## config.mk

```make
export PLATFORM = asap7
export DESIGN_NAME = seq_decoder
export DESIGN_NICKNAME = d
export VERILOG_FILES = /design/src/rtl/seq_decoder.sv
export SDC_FILE = /design/constraint.sdc
export NUM_CORES = 1
export LEC_CHECK = 0
export BUFFER_PORTS_ARGS = -buffer_cell BUFx4_ASAP7_75t_R
export CORE_MARGIN = 1.5
export CORE_UTILIZATION = 52
export CORNER = BC
export DETAILED_ROUTE_END_ITERATION = 7
export GPL_ROUTABILITY_DRIVEN = 0
export PLACE_DENSITY = 0.78
export REMOVE_ABC_BUFFERS = 1
export SETUP_SLACK_MARGIN = 40.0
export SLEW_MARGIN = 20
export SYNTH_ARGS = -nofsm -noshare
export SYNTH_HDL_FRONTEND = slang
export SYNTH_SLANG_ARGS = --single-unit
```

## constraint.sdc

```tcl
# times in ps, capacitances in fF
create_clock -name clk -period 175 [get_ports clk]
set_input_delay 35 -clock clk [delete_from_list [all_inputs] [get_ports clk]]
set_output_delay 35 -clock clk [all_outputs]
set_load 2 [all_outputs]
```

## src/rtl/seq_decoder.sv

```systemverilog
// seq_decoder: fetch/execute sequencer, return-address stack and opcode decode for the Harvard CPU.
// Latency: registers state, stack, sp and stack_err; all control outputs decode combinationally from them and inst.
// Backpressure: none; one state step per clock, HALT is left only on start.
//
// Ports:
//   clk, reset           rising-edge clock, synchronous active-high reset
//   start                leaves HALT (ignored elsewhere)
//   inst, pc_in          opcode from the IR, current PC
//   state                one-hot {HALT, EXEC2, EXEC1, FETCH}
//   ir_load .. alu_op    datapath controls
//   ret_addr             top of return stack (0 when empty)
//   stack_err            sticky overflow/underflow flag
//
// Optional build macro STACK_ERR_HALT_EN: a stack overflow/underflow in EXEC1 halts
// the machine (no pc_inc) instead of behaving as a NOP that increments the PC.
module seq_decoder #(
  parameter int ADDR_W      = 8,
  parameter int STACK_DEPTH = 4
) (
  input  logic              clk,
  input  logic              reset,
  input  logic              start,
  input  logic [3:0]        inst,
  input  logic [ADDR_W-1:0] pc_in,
  output logic [3:0]        state,
  output logic              ir_load,
  output logic              acc_load,
  output logic              mux3,
  output logic              e,
  output logic              WrEn,
  output logic              pc_load,
  output logic              pc_src,
  output logic              pc_inc,
  output logic              p,
  output logic [2:0]        alu_op,
  output logic [ADDR_W-1:0] ret_addr,
  output logic              stack_err
);

  localparam int SP_W  = $clog2(STACK_DEPTH + 1);
  localparam int IDX_W = (STACK_DEPTH > 1) ? $clog2(STACK_DEPTH) : 1;

  localparam logic [3:0] OP_LDI = 4'd0;
  localparam logic [3:0] OP_STA = 4'd1;
  localparam logic [3:0] OP_ADD = 4'd2;
  localparam logic [3:0] OP_JMP = 4'd3;
  localparam logic [3:0] OP_STP = 4'd4;
  localparam logic [3:0] OP_LDA = 4'd5;
  localparam logic [3:0] OP_JMS = 4'd6;
  localparam logic [3:0] OP_BBL = 4'd7;

  typedef enum logic [3:0] {
    S_FETCH = 4'b0001,
    S_EXEC1 = 4'b0010,
    S_EXEC2 = 4'b0100,
    S_HALT  = 4'b1000
  } state_t;

  state_t            state_q, state_d;
  logic [SP_W-1:0]   sp_q;
  logic [ADDR_W-1:0] stack_q [STACK_DEPTH];
  logic [IDX_W-1:0]  push_idx, top_idx;
  logic              stk_full, stk_empty, is_exec1;
  logic              do_push, do_pop, stk_fault;

  assign stk_full  = (sp_q == SP_W'(STACK_DEPTH));
  assign stk_empty = (sp_q == '0);
  // Index casts only drop bits that are zero whenever the index is actually used.
  assign push_idx  = IDX_W'(sp_q);
  assign top_idx   = IDX_W'(sp_q - SP_W'(1));
  assign ret_addr  = stk_empty ? '0 : stack_q[top_idx];

  assign is_exec1  = (state_q == S_EXEC1);
  assign do_push   = is_exec1 && (inst == OP_JMS) && !stk_full;
  assign do_pop    = is_exec1 && (inst == OP_BBL) && !stk_empty;
  assign stk_fault = is_exec1 && (((inst == OP_JMS) && stk_full) ||
                                  ((inst == OP_BBL) && stk_empty));

  assign state = state_q;
  assign p     = 1'b0;

  always_ff @(posedge clk) begin
    if (reset) begin
      state_q   <= S_FETCH;
      sp_q      <= '0;
      stack_err <= 1'b0;
      for (int i = 0; i < STACK_DEPTH; i++) stack_q[i] <= '0;
    end else begin
      state_q <= state_d;
      // JMS and BBL are exclusive opcodes, so push and pop never coincide.
      if (do_push) begin
        stack_q[push_idx] <= pc_in + ADDR_W'(1);
        sp_q              <= sp_q + SP_W'(1);
      end else if (do_pop) begin
        sp_q <= sp_q - SP_W'(1);
      end
      if (stk_fault) stack_err <= 1'b1;
    end
  end

  always_comb begin
    state_d  = state_q;
    ir_load  = 1'b0;
    acc_load = 1'b0;
    mux3     = 1'b0;
    e        = 1'b0;
    WrEn     = 1'b0;
    pc_load  = 1'b0;
    pc_src   = 1'b0;
    pc_inc   = 1'b0;
    alu_op   = 3'd0;
    case (state_q)
      S_FETCH: begin
        ir_load = 1'b1;
        state_d = S_EXEC1;
      end
      S_EXEC1: begin
        state_d = S_FETCH;
        if (inst[3]) begin
          acc_load = 1'b1;
          mux3     = 1'b1;
          alu_op   = inst[2:0];
          pc_inc   = 1'b1;
        end else begin
          case (inst)
            OP_LDI: begin acc_load = 1'b1; pc_inc = 1'b1; end
            OP_STA: begin WrEn = 1'b1; pc_inc = 1'b1; end
            OP_ADD, OP_LDA: begin
              e       = 1'b1;
              pc_inc  = 1'b1;
              state_d = S_EXEC2;
            end
            OP_JMP: pc_load = 1'b1;
            OP_STP: state_d = S_HALT;
            OP_JMS: begin
              if (!stk_full) begin
                pc_load = 1'b1;
              end else begin
`ifdef STACK_ERR_HALT_EN
                state_d = S_HALT;
`else
                pc_inc = 1'b1;
`endif
              end
            end
            OP_BBL: begin
              if (!stk_empty) begin
                // Return: PC from stack, accumulator takes the immediate.
                pc_load  = 1'b1;
                pc_src   = 1'b1;
                acc_load = 1'b1;
              end else begin
`ifdef STACK_ERR_HALT_EN
                state_d = S_HALT;
`else
                pc_inc = 1'b1;
`endif
              end
            end
            default: state_d = S_FETCH;
          endcase
        end
      end
      S_EXEC2: begin
        acc_load = 1'b1;
        e        = 1'b1;
        mux3     = (inst == OP_ADD);
        state_d  = S_FETCH;
      end
      S_HALT: begin
        if (start) state_d = S_FETCH;
      end
      default: state_d = S_FETCH;
    endcase
  end

endmodule

```

==> results of run 1 <==
==> flip-flops by register name (all words and copies together), names as in the netlist <==
register / count
stack_err: 1
stack_q: 32
state: 4
sp_q: 3
==> worst max-delay path, stage by stage (launching register included) <==
cell and delay, ps:
DFFHQNx2 61, AND2x4 23, NAND2x2 9, AND5x2 31, OR3x1 15, BUFx4f 14
==> cell families (layout without fill, tap and decap cells) <==
kind of cell           after synthesis  after routing  synth area share (%)
AND/OR/NAND/NOR                     89             89                  24.5
AO/OA/AOI/OAI                       80             80                  27.3
buffers and inverters               46            152                  9.21
flip-flops                          40             40                  34.6
XOR/XNOR                             9              9                  4.28
other                                1              1                 0.130
==> per-layer routing <==
layer  up-vias  global-route usage, %  share of wire, %
M6           0                      0                 0
M3         198                   16.6                52
M1        1147                      -                 -
M5           0                   2.33               3.9
M7           -                      0                 0
M2        1566                   16.4                34
M4          41                   2.09               9.3
==> power breakdown <==
group,switching [mW],internal (mW)
Combinational,0.0621,0.0730
Clock,0.128,0.0611
Sequential,0.00226,0.346
==> synthesized netlist by cell type, drive strengths merged <==
cell type  count  area share, %
NOR2           4            1.0
AND4           8            2.5
OAI21         22            7.6
OR2            2           0.52
AO32           1           0.35
OR4           10            3.1
DFFHQN        40             35
XOR2           4            1.9
AOI21          1           0.35
AO21          16            4.2
OAI22         17            7.3
AND5           2           0.69
INV           26            3.7
OR3           16            4.2
OA21          12            3.6
XNOR2          5            2.4
AND3          11            2.9
NAND2         21            5.4
AND2          11            2.9
AO22           1           0.43
TIELO          1           0.13
OA211         10            3.5
OR5            4            1.4
BUF           20            5.5
==> path summary, 6_finish.rpt <==
kind	start	endpoint	slack, ps	depth (start not counted)
min reg2reg	stack_q[2][2]	stack_q[2][2]	37	1
max reg2reg	state[2]	stack_q[3][5]	-30	10
min	reset	stack_q[3][4]	20	3
max	sp_q[1]	acc_load	-56	5
==> cell type report <==
class / count / share of cell area [%]
multi-input cells: 178 / 41.3
flip-flops and latches: 40 / 24.2
well taps: 58 / 3.50
inverters: 26 / 2.78
clock inverters: 2 / 0.362
clock buffers: 6 / 0.995
repair buffers: 118 / 26.8
tie cells: 1 / 0.0905
==> timing repair <==
action / in CTS / in global routing
resized for setup: 65 / 17
endpoints found under the hold margin: 0 / 0
pin swaps: 32 / 25
setup buffers: 13 / 12
setup endpoints to repair: 63 / 64
==> qor.yml, run 1 <==
outcome:
  outcome: "finished, violations left"
  violations: "setup timing"
detailed_routing:
  vias: 2952
  vias_per_cell: 6.88
  drc: 0
  m4_length_um: 77
  dr_wl_m3_um: 433
  drtIter0Drc: 61
  wl_um: 829
  m2Wirelength_um: 285
  drtAntennaViolNets: 0
  wire_per_inst_um: 1.93
  dr.pass1.iters: 3
sta:
  fin_ws_ps: -56.2
  fin_skew_ps: 4.43
  rsz0062_at_grt: "true"
  setup_viol: 54
  fin_crit_sh_pct: 132
  finalSetupTns_ps: -1697
  fmax_mhz: 4320
  slew_headroom_pct: 88.0
  slew_viol_final: 0
  holdWs_ps: 20.1
  tightestPinTransition_ps: 38.3
  hold_viol: 0
  fin_crit_ps: 231
critical_path:
  crit_path_max_fanout: 6
  start_kind: "flip-flop"
  worstSetupPathType: "reg -> out"
  required_ps: 140
  worst_ep_arrival_time_ps: 196
  critPathCaptureType: "output pin"
synthesis:
  synth_seq_area_share_pct: 34.6
  syn_avg_cell_area_um2: 0.127
  synth_cell_types: 32
  ys_seq_elements: 40
  ys_warn_count: 1
  syn_area_um2: 33.7
  netlist_instances: 265
global_routing:
  grt_use_total_pct: 7.77
  overflow: 0
  grt_max_degree: 15
  grt_pass1_wl_um: 1250
  grt_pass1_vias: 2700
placement:
  port_buffers: 38
  dpl_cell_area_um2: 42.6
  place_inst: 396
  pre_cts_slack_ps: -24.2
  dp_hpwl_um: 573
clock_tree:
  clock_latency_ps: 41
  htreeDepth: 2
  clkSinkCount: 40
  hold_buffers: 0
  cts_buffers: 5
  path_clk_slew_ps: 32
  cts_tree: "built"
  cts-root-buf: "BUFx2"
  clockBufferDepth: 2
final_layout:
  diodes: 0
  final_common_cell: "BUFx3"
  finalInstanceArea_um2: 48.3
  nets: 385
  area_growth_pct: 43.3
  drive_above_1_share_pct: 52.6
  seq_area_um2: 11.7
  fin_cells: 429
  multi_input_area_um2: 20.0
  n_fill_cell: 278
  final_util_pct: 77.2
  final_cell_mix: "BUFx3, DFFHQNx1, BUFx6f, OAI21x1, INVx1"
power_and_ir_drop:
  p_leak_nw: 40.2
  total_power_mw: 0.673
  power_density_nw_per_um2: 13900
  ir_worst_vdd_mv: 4.25
floorplanning:
  io_pins: 40
  die-area_um2: 122
  dieWidth_um: 11.1
  core-area_um2: 62.6
  die_h_um: 11.1
  start_util_pct: 53.9
  rows: 29
job:
  drv_cap: 0
worst_hold_path:
  worst_hold_path_type: "in -> reg"
(Power assumes the default switching activity.)
==> run 2: changes to the inputs <==
--- a/config.mk
+++ b/config.mk
@@ -7,11 +7,11 @@
 export LEC_CHECK = 0
 export BUFFER_PORTS_ARGS = -buffer_cell BUFx4_ASAP7_75t_R
 export CORE_MARGIN = 1.5
-export CORE_UTILIZATION = 52
+export CORE_UTILIZATION = 62
 export CORNER = BC
 export DETAILED_ROUTE_END_ITERATION = 7
 export GPL_ROUTABILITY_DRIVEN = 0
-export PLACE_DENSITY = 0.78
+export PLACE_DENSITY = 0.87
 export REMOVE_ABC_BUFFERS = 1
 export SETUP_SLACK_MARGIN = 40.0
 export SLEW_MARGIN = 20
==> constraint.sdc (replaced) <==
# times in ps, capacitances in fF
create_clock -name clk -period 270 [get_ports clk]
set_input_delay 54 -clock clk [delete_from_list [all_inputs] [get_ports clk]]
set_output_delay 54 -clock clk [all_outputs]
set_load 2 [all_outputs]
==> qor.yml, run 2 (same netlist as run 1, synthesis figures left out) <==
final_layout:
  n_fill_cell: 228  # -18%
  multi_input_area_um2: 19.3  # -3.1%
  area_growth_pct: 23.6
  largest_register_ffs: 32  # unchanged
  final_util_pct: 80.9  # +3.6 points
  final_common_cell: "DFFHQNx1"
  diodes: 0  # unchanged
  largest-register: "stack_q"
  seq_area_um2: 11.7  # unchanged
  drive_above_1_share_pct: 40.3  # -12 points
  nets: 327  # -15%
  final_cell_mix: "DFFHQNx1, OAI21x1, INVx1, BUFx4, NAND2x1"
  fin_cells: 365  # -15%
critical_path:
  required_ps: 216  # +76 ps
  critPathBufInv: 3  # +2
  start_kind: "flip-flop"
  worst_ep_arrival_time_ps: 196  # about the same
  worstSetupPathType: "reg -> out"
  critPathMaxStageDelay_ps: 50  # -11 ps
  crit_slowest_cell: "DFFHQNx1"
  critPathCaptureType: "output pin"
  crit_path_max_fanout: 5  # -1
  cp_top_family: "simple AND/OR/NAND/NOR gates"
  path_cells: "INVx3, AND4x2, BUFx6f, AND3x1, OR4x1, BUFx4f"
clock_tree:
  cts-root-buf: "BUFx2"
  clkSinkCount: 40  # unchanged
  htreeDepth: 2  # unchanged
  cts_buffers: 5  # unchanged
  path_clk_slew_ps: 29  # -3 ps
  hold_buffers: 0  # unchanged
  clockBufferDepth: 2  # unchanged
  clock_latency_ps: 41  # about the same
  cts_tree: "built"
sta:
  fin_crit_ps: 250
  slew_viol_final: 0  # unchanged
  slew_headroom_pct: 77.6  # -10 points
  fin_skew_ps: 4.01  # -0.420 ps
  fmax_mhz: 4010
  finalSetupTns_ps: 0  # +1697 ps
  holdWs_ps: 36.7  # +16.7 ps
  rsz0062_at_grt: "true"
  fin_ws_ps: 20.4  # +76.7 ps
  setup_viol: 0  # -100%
  hold_viol: 0  # unchanged
  fin_crit_sh_pct: 92.4
  tightestPinTransition_ps: 71.7  # +33.4 ps
global_routing:
  grt_pass1_vias: 2404  # -11%
  grt_use_total_pct: 8.40  # +0.63 points
  overflow: 0  # unchanged
  grt_max_degree: 24  # +9
  grt_pass1_wl_um: 1180  # -5.5%
placement:
  place_inst: 340  # -14%
  pre_cts_slack_ps: 27.2  # +51.4 ps
  dp_hpwl_um: 505  # -12%
  port_buffers: 38  # unchanged
worst_hold_path:
  worst_hold_path_type: "reg -> reg"
floorplanning:
  core-area_um2: 51.6  # -18%
  die_h_um: 10.4  # -6.1%
  io_pins: 40  # unchanged
  start_util_pct: 65.4  # +12 points
  die-area_um2: 108  # -12%
  dieWidth_um: 10.4  # -6.1%
  rows: 26  # -10%
outcome:
  outcome: "complete, no violations"
power_and_ir_drop:
  power_density_nw_per_um2: 9820  # -29%
  p_leak_nw: 31.6  # -21%
  ir_worst_vdd_mv: 2.42  # -43%
detailed_routing:
  drtAntennaViolNets: 0  # unchanged
  m2Wirelength_um: 260  # -8.8%
  m4_length_um: 90  # +17%
  drc: 0  # unchanged
  wire_per_inst_um: 2.04  # +5.6%
  vias_per_cell: 7.37  # +7.1%
  wl_um: 745  # -10%
  dr_wl_m3_um: 382  # -12%
  vias: 2690  # -8.9%
  highest_layer: "M5"
  drtIter0Drc: 27  # -56%
  dr.pass1.iters: 4  # +1
job:
  drv_cap: 0  # unchanged
[run 2: stage by stage]
stage	instance area, µm²	power (mW)
6_report	41.7	0.409
5_1_grt	41.7	0.417
4_1_cts	41.5	0.407
3_5_place_dp	37.7	0.290
3_3_place_gp	37.7	0.289
2_1_floorplan	31.9	0.265
[run 2: metal layers]
metal / global-route usage [%] / up-vias
M2: 18.8 / 1458
M6: 0 / 0
M4: 2.18 / 18
M7: 0 / -
M3: 17.7 / 183
M5: 1.76 / 0
M1: - / 1031
[run 2: worst paths after layout]
path | startpoint | endpoint | slack [ps] | depth (start not counted)
setup / recovery | state[1] | pc_inc | 20 | 6
hold / removal | stack_q[2][6] | stack_q[2][6] | 37 | 1
setup reg to reg | sp_q[0] | stack_q[2][0] | 57 | 6
hold reg to reg | stack_q[2][6] | stack_q[2][6] | 37 | 1
[run 2: layout make-up]
cell class | instances | area share [%]
clock inverters | 1 | 0.175
tie cells | 1 | 0.105
repair buffers | 60 | 17.1
flip-flops and latches | 40 | 28.0
multi-input cells | 178 | 46.4
clock buffers | 7 | 1.43
inverters | 26 | 3.11
well taps | 52 | 3.64
[run 2: timing repair]
item / CTS / global route
setup endpoints to repair: 18 / 18
gates resized for setup: 49 / 6
hold endpoints to repair: 0 / 0
pin swaps: 11 / 5
setup buffers: 14 / 1
gates cloned: 2 / 0
[run 2: power by group]
part	switching [mW]	leakage [nW]	internal [mW]
Clock	0.0774	0.440	0.0449
Combinational	0.0320	24.6	0.0288
Sequential	0.00207	6.62	0.224
Total	0.112	31.6	0.298
==> run 3: changes to the inputs <==
--- a/config.mk
+++ b/config.mk
@@ -11,7 +11,7 @@
 export CORNER = BC
 export DETAILED_ROUTE_END_ITERATION = 7
 export GPL_ROUTABILITY_DRIVEN = 0
-export PLACE_DENSITY = 0.87
+export PLACE_DENSITY = 0.95
 export REMOVE_ABC_BUFFERS = 1
 export SETUP_SLACK_MARGIN = 40.0
 export SLEW_MARGIN = 20
==> qor.yml, run 3 (same netlist as run 1, synthesis figures left out) <==
placement:
  dpl_cell_area_um2: 37.9  # +0.46%
  dp_hpwl_um: 501  # -0.87%
  port_buffers: 38  # unchanged
  place_inst: 342  # +0.59%
detailed_routing:
  drtAntennaViolNets: 0  # unchanged
  drtIter0Drc: 56  # +110%
  vias_per_cell: 7.26  # -1.5%
  drc: 0  # unchanged
  wire_per_inst_um: 2.02  # -0.95%
  wl_um: 748  # +0.40%
  dr.pass1.iters: 4  # unchanged
  vias: 2685  # -0.19%
critical_path:
  required_ps: 216  # about the same
  critPathCaptureType: "output pin"
  worstSetupPathType: "reg -> out"
  critPathLaunch: "state[1]"
  crit_path_max_fanout: 6  # +1
  start_kind: "flip-flop"
  worst_ep_arrival_time_ps: 195  # about the same
  reg2reg_from: "sp_q[0]"
floorplanning:
  start_util_pct: 65.4  # unchanged
  die_h_um: 10.4  # unchanged
  die-area_um2: 108  # unchanged
  rows: 26  # unchanged
  core-area_um2: 51.6  # unchanged
  io_pins: 40  # unchanged
  dieWidth_um: 10.4  # unchanged
worst_hold_path:
  min_from: "stack_q[3][5]"
  worst_hold_path_type: "reg -> reg"
sta:
  fin_skew_ps: 4.00  # -0.0104 ps
  tightestPinTransition_ps: 68.2  # -3.50 ps
  hold_viol: 0  # unchanged
  slew_headroom_pct: 78.7  # +1.1 points
  fin_crit_ps: 249  # -0.834 ps
  holdWs_ps: 36.7  # -0.0510 ps
  fmax_mhz: 4020  # +0.34%
  rsz0062_at_grt: "true"
  fin_crit_sh_pct: 92.1  # -0.31 points
  slew_viol_final: 0  # unchanged
  finalSetupTns_ps: 0  # unchanged
  setup_viol: 0  # unchanged
final_layout:
  n_fill_cell: 239  # +4.8%
  final_cell_mix: "DFFHQNx1, BUFx4, OAI21x1, BUFx3, INVx1"
  drive_above_1_share_pct: 42.1  # +1.9 points
  seq_area_um2: 11.7  # +0.25%
  largest-register: "stack_q"
  nets: 332  # +1.5%
  finalInstanceArea_um2: 41.4  # -0.73%
  final_common_cell: "DFFHQNx1"
  final_util_pct: 80.3  # -0.59 points
  fin_cells: 370  # +1.4%
  diodes: 0  # unchanged
  area_growth_pct: 22.7
  largest_register_ffs: 32  # unchanged
  multi_input_area_um2: 19.4  # +0.30%
power_and_ir_drop:
  ir_worst_vdd_mv: 2.74  # +13%
  p_leak_nw: 30.3  # -4.3%
  power_density_nw_per_um2: 10200  # +3.6%
clock_tree:
  clockBufferDepth: 2  # unchanged
  htreeDepth: 2  # unchanged
  path_clk_slew_ps: 28  # about the same
  cts_tree: "built"
  cts-root-buf: "BUFx2"
  clock_latency_ps: 40  # about the same
  clkSinkCount: 40  # unchanged
  hold_buffers: 0  # unchanged
  cts_buffers: 5  # unchanged
global_routing:
  grt_pass1_wl_um: 1180  # +0.34%
  grt_use_total_pct: 8.32  # -0.083 points
  overflow: 0  # unchanged
  grt_pass1_vias: 2418  # +0.58%
  grt_max_degree: 24  # unchanged
job:
  drv_cap: 0  # unchanged
outcome:
  outcome: "complete, no violations"
## run 3: where the power goes
group / internal, mW / switching [mW]
combinational: 0.0289 / 0.0324
sequential: 0.224 / 0.00184
clock: 0.0569 / 0.0768
## run 3: metal layers
layer / GRT usage (%) / wire length, µm / vias to the layer above
M1: - / - / 1041
M2: 18.2 / 257 / 1416
M3: 17.0 / 379 / 210
M4: 3.11 / 100 / 18
M5: 1.76 / 11 / 0
M6: 0 / 0 / 0
M7: 0 / 0 / -
## run 3: final timing paths
path,to,slack (ps),cells after the start
worst max-delay path,acc_load,21,6
worst min-delay path,stack_q[3][5],37,1
worst max register to register,sp_q[2],47,8
worst min register to register,stack_q[3][5],37,1
## run 3: cell type report
class | count | share of cell area [%]
Clock buffer | 7 | 1.62
Clock inverter | 1 | 0.176
Inverter | 26 | 3.14
Multi-Input combinational cell | 178 | 46.9
Sequential cell | 40 | 28.3
Tap cell | 52 | 3.66
Tie cell | 1 | 0.106
Timing Repair Buffer | 65 | 16.1
## run 3: critical path, cell delays in order, from the launching register on
cell and delay [ps]:
DFFHQNx1 46, INVx3 9, AND4x2 34, BUFx3 19, AND2x2 16, OR3x1 12
BUFx4 18
## run 3: through the flow
step / power, mW / worst slack [ps]
final: 0.421 / 21.3
after global routing: 0.428 / 17.4
after CTS: 0.418 / 21.3
after detailed placement: 0.290 / 26.6
after global placement: 0.290 / 27.8
after floorplan: 0.265 / -16.5
## run 3: timing repair
item / in CTS / in global routing
gates resized for setup: 18 / 14
pin swaps: 7 / 9
setup endpoints to repair: 18 / 18
setup buffers: 13 / 7
endpoints found under the hold margin: 0 / 0
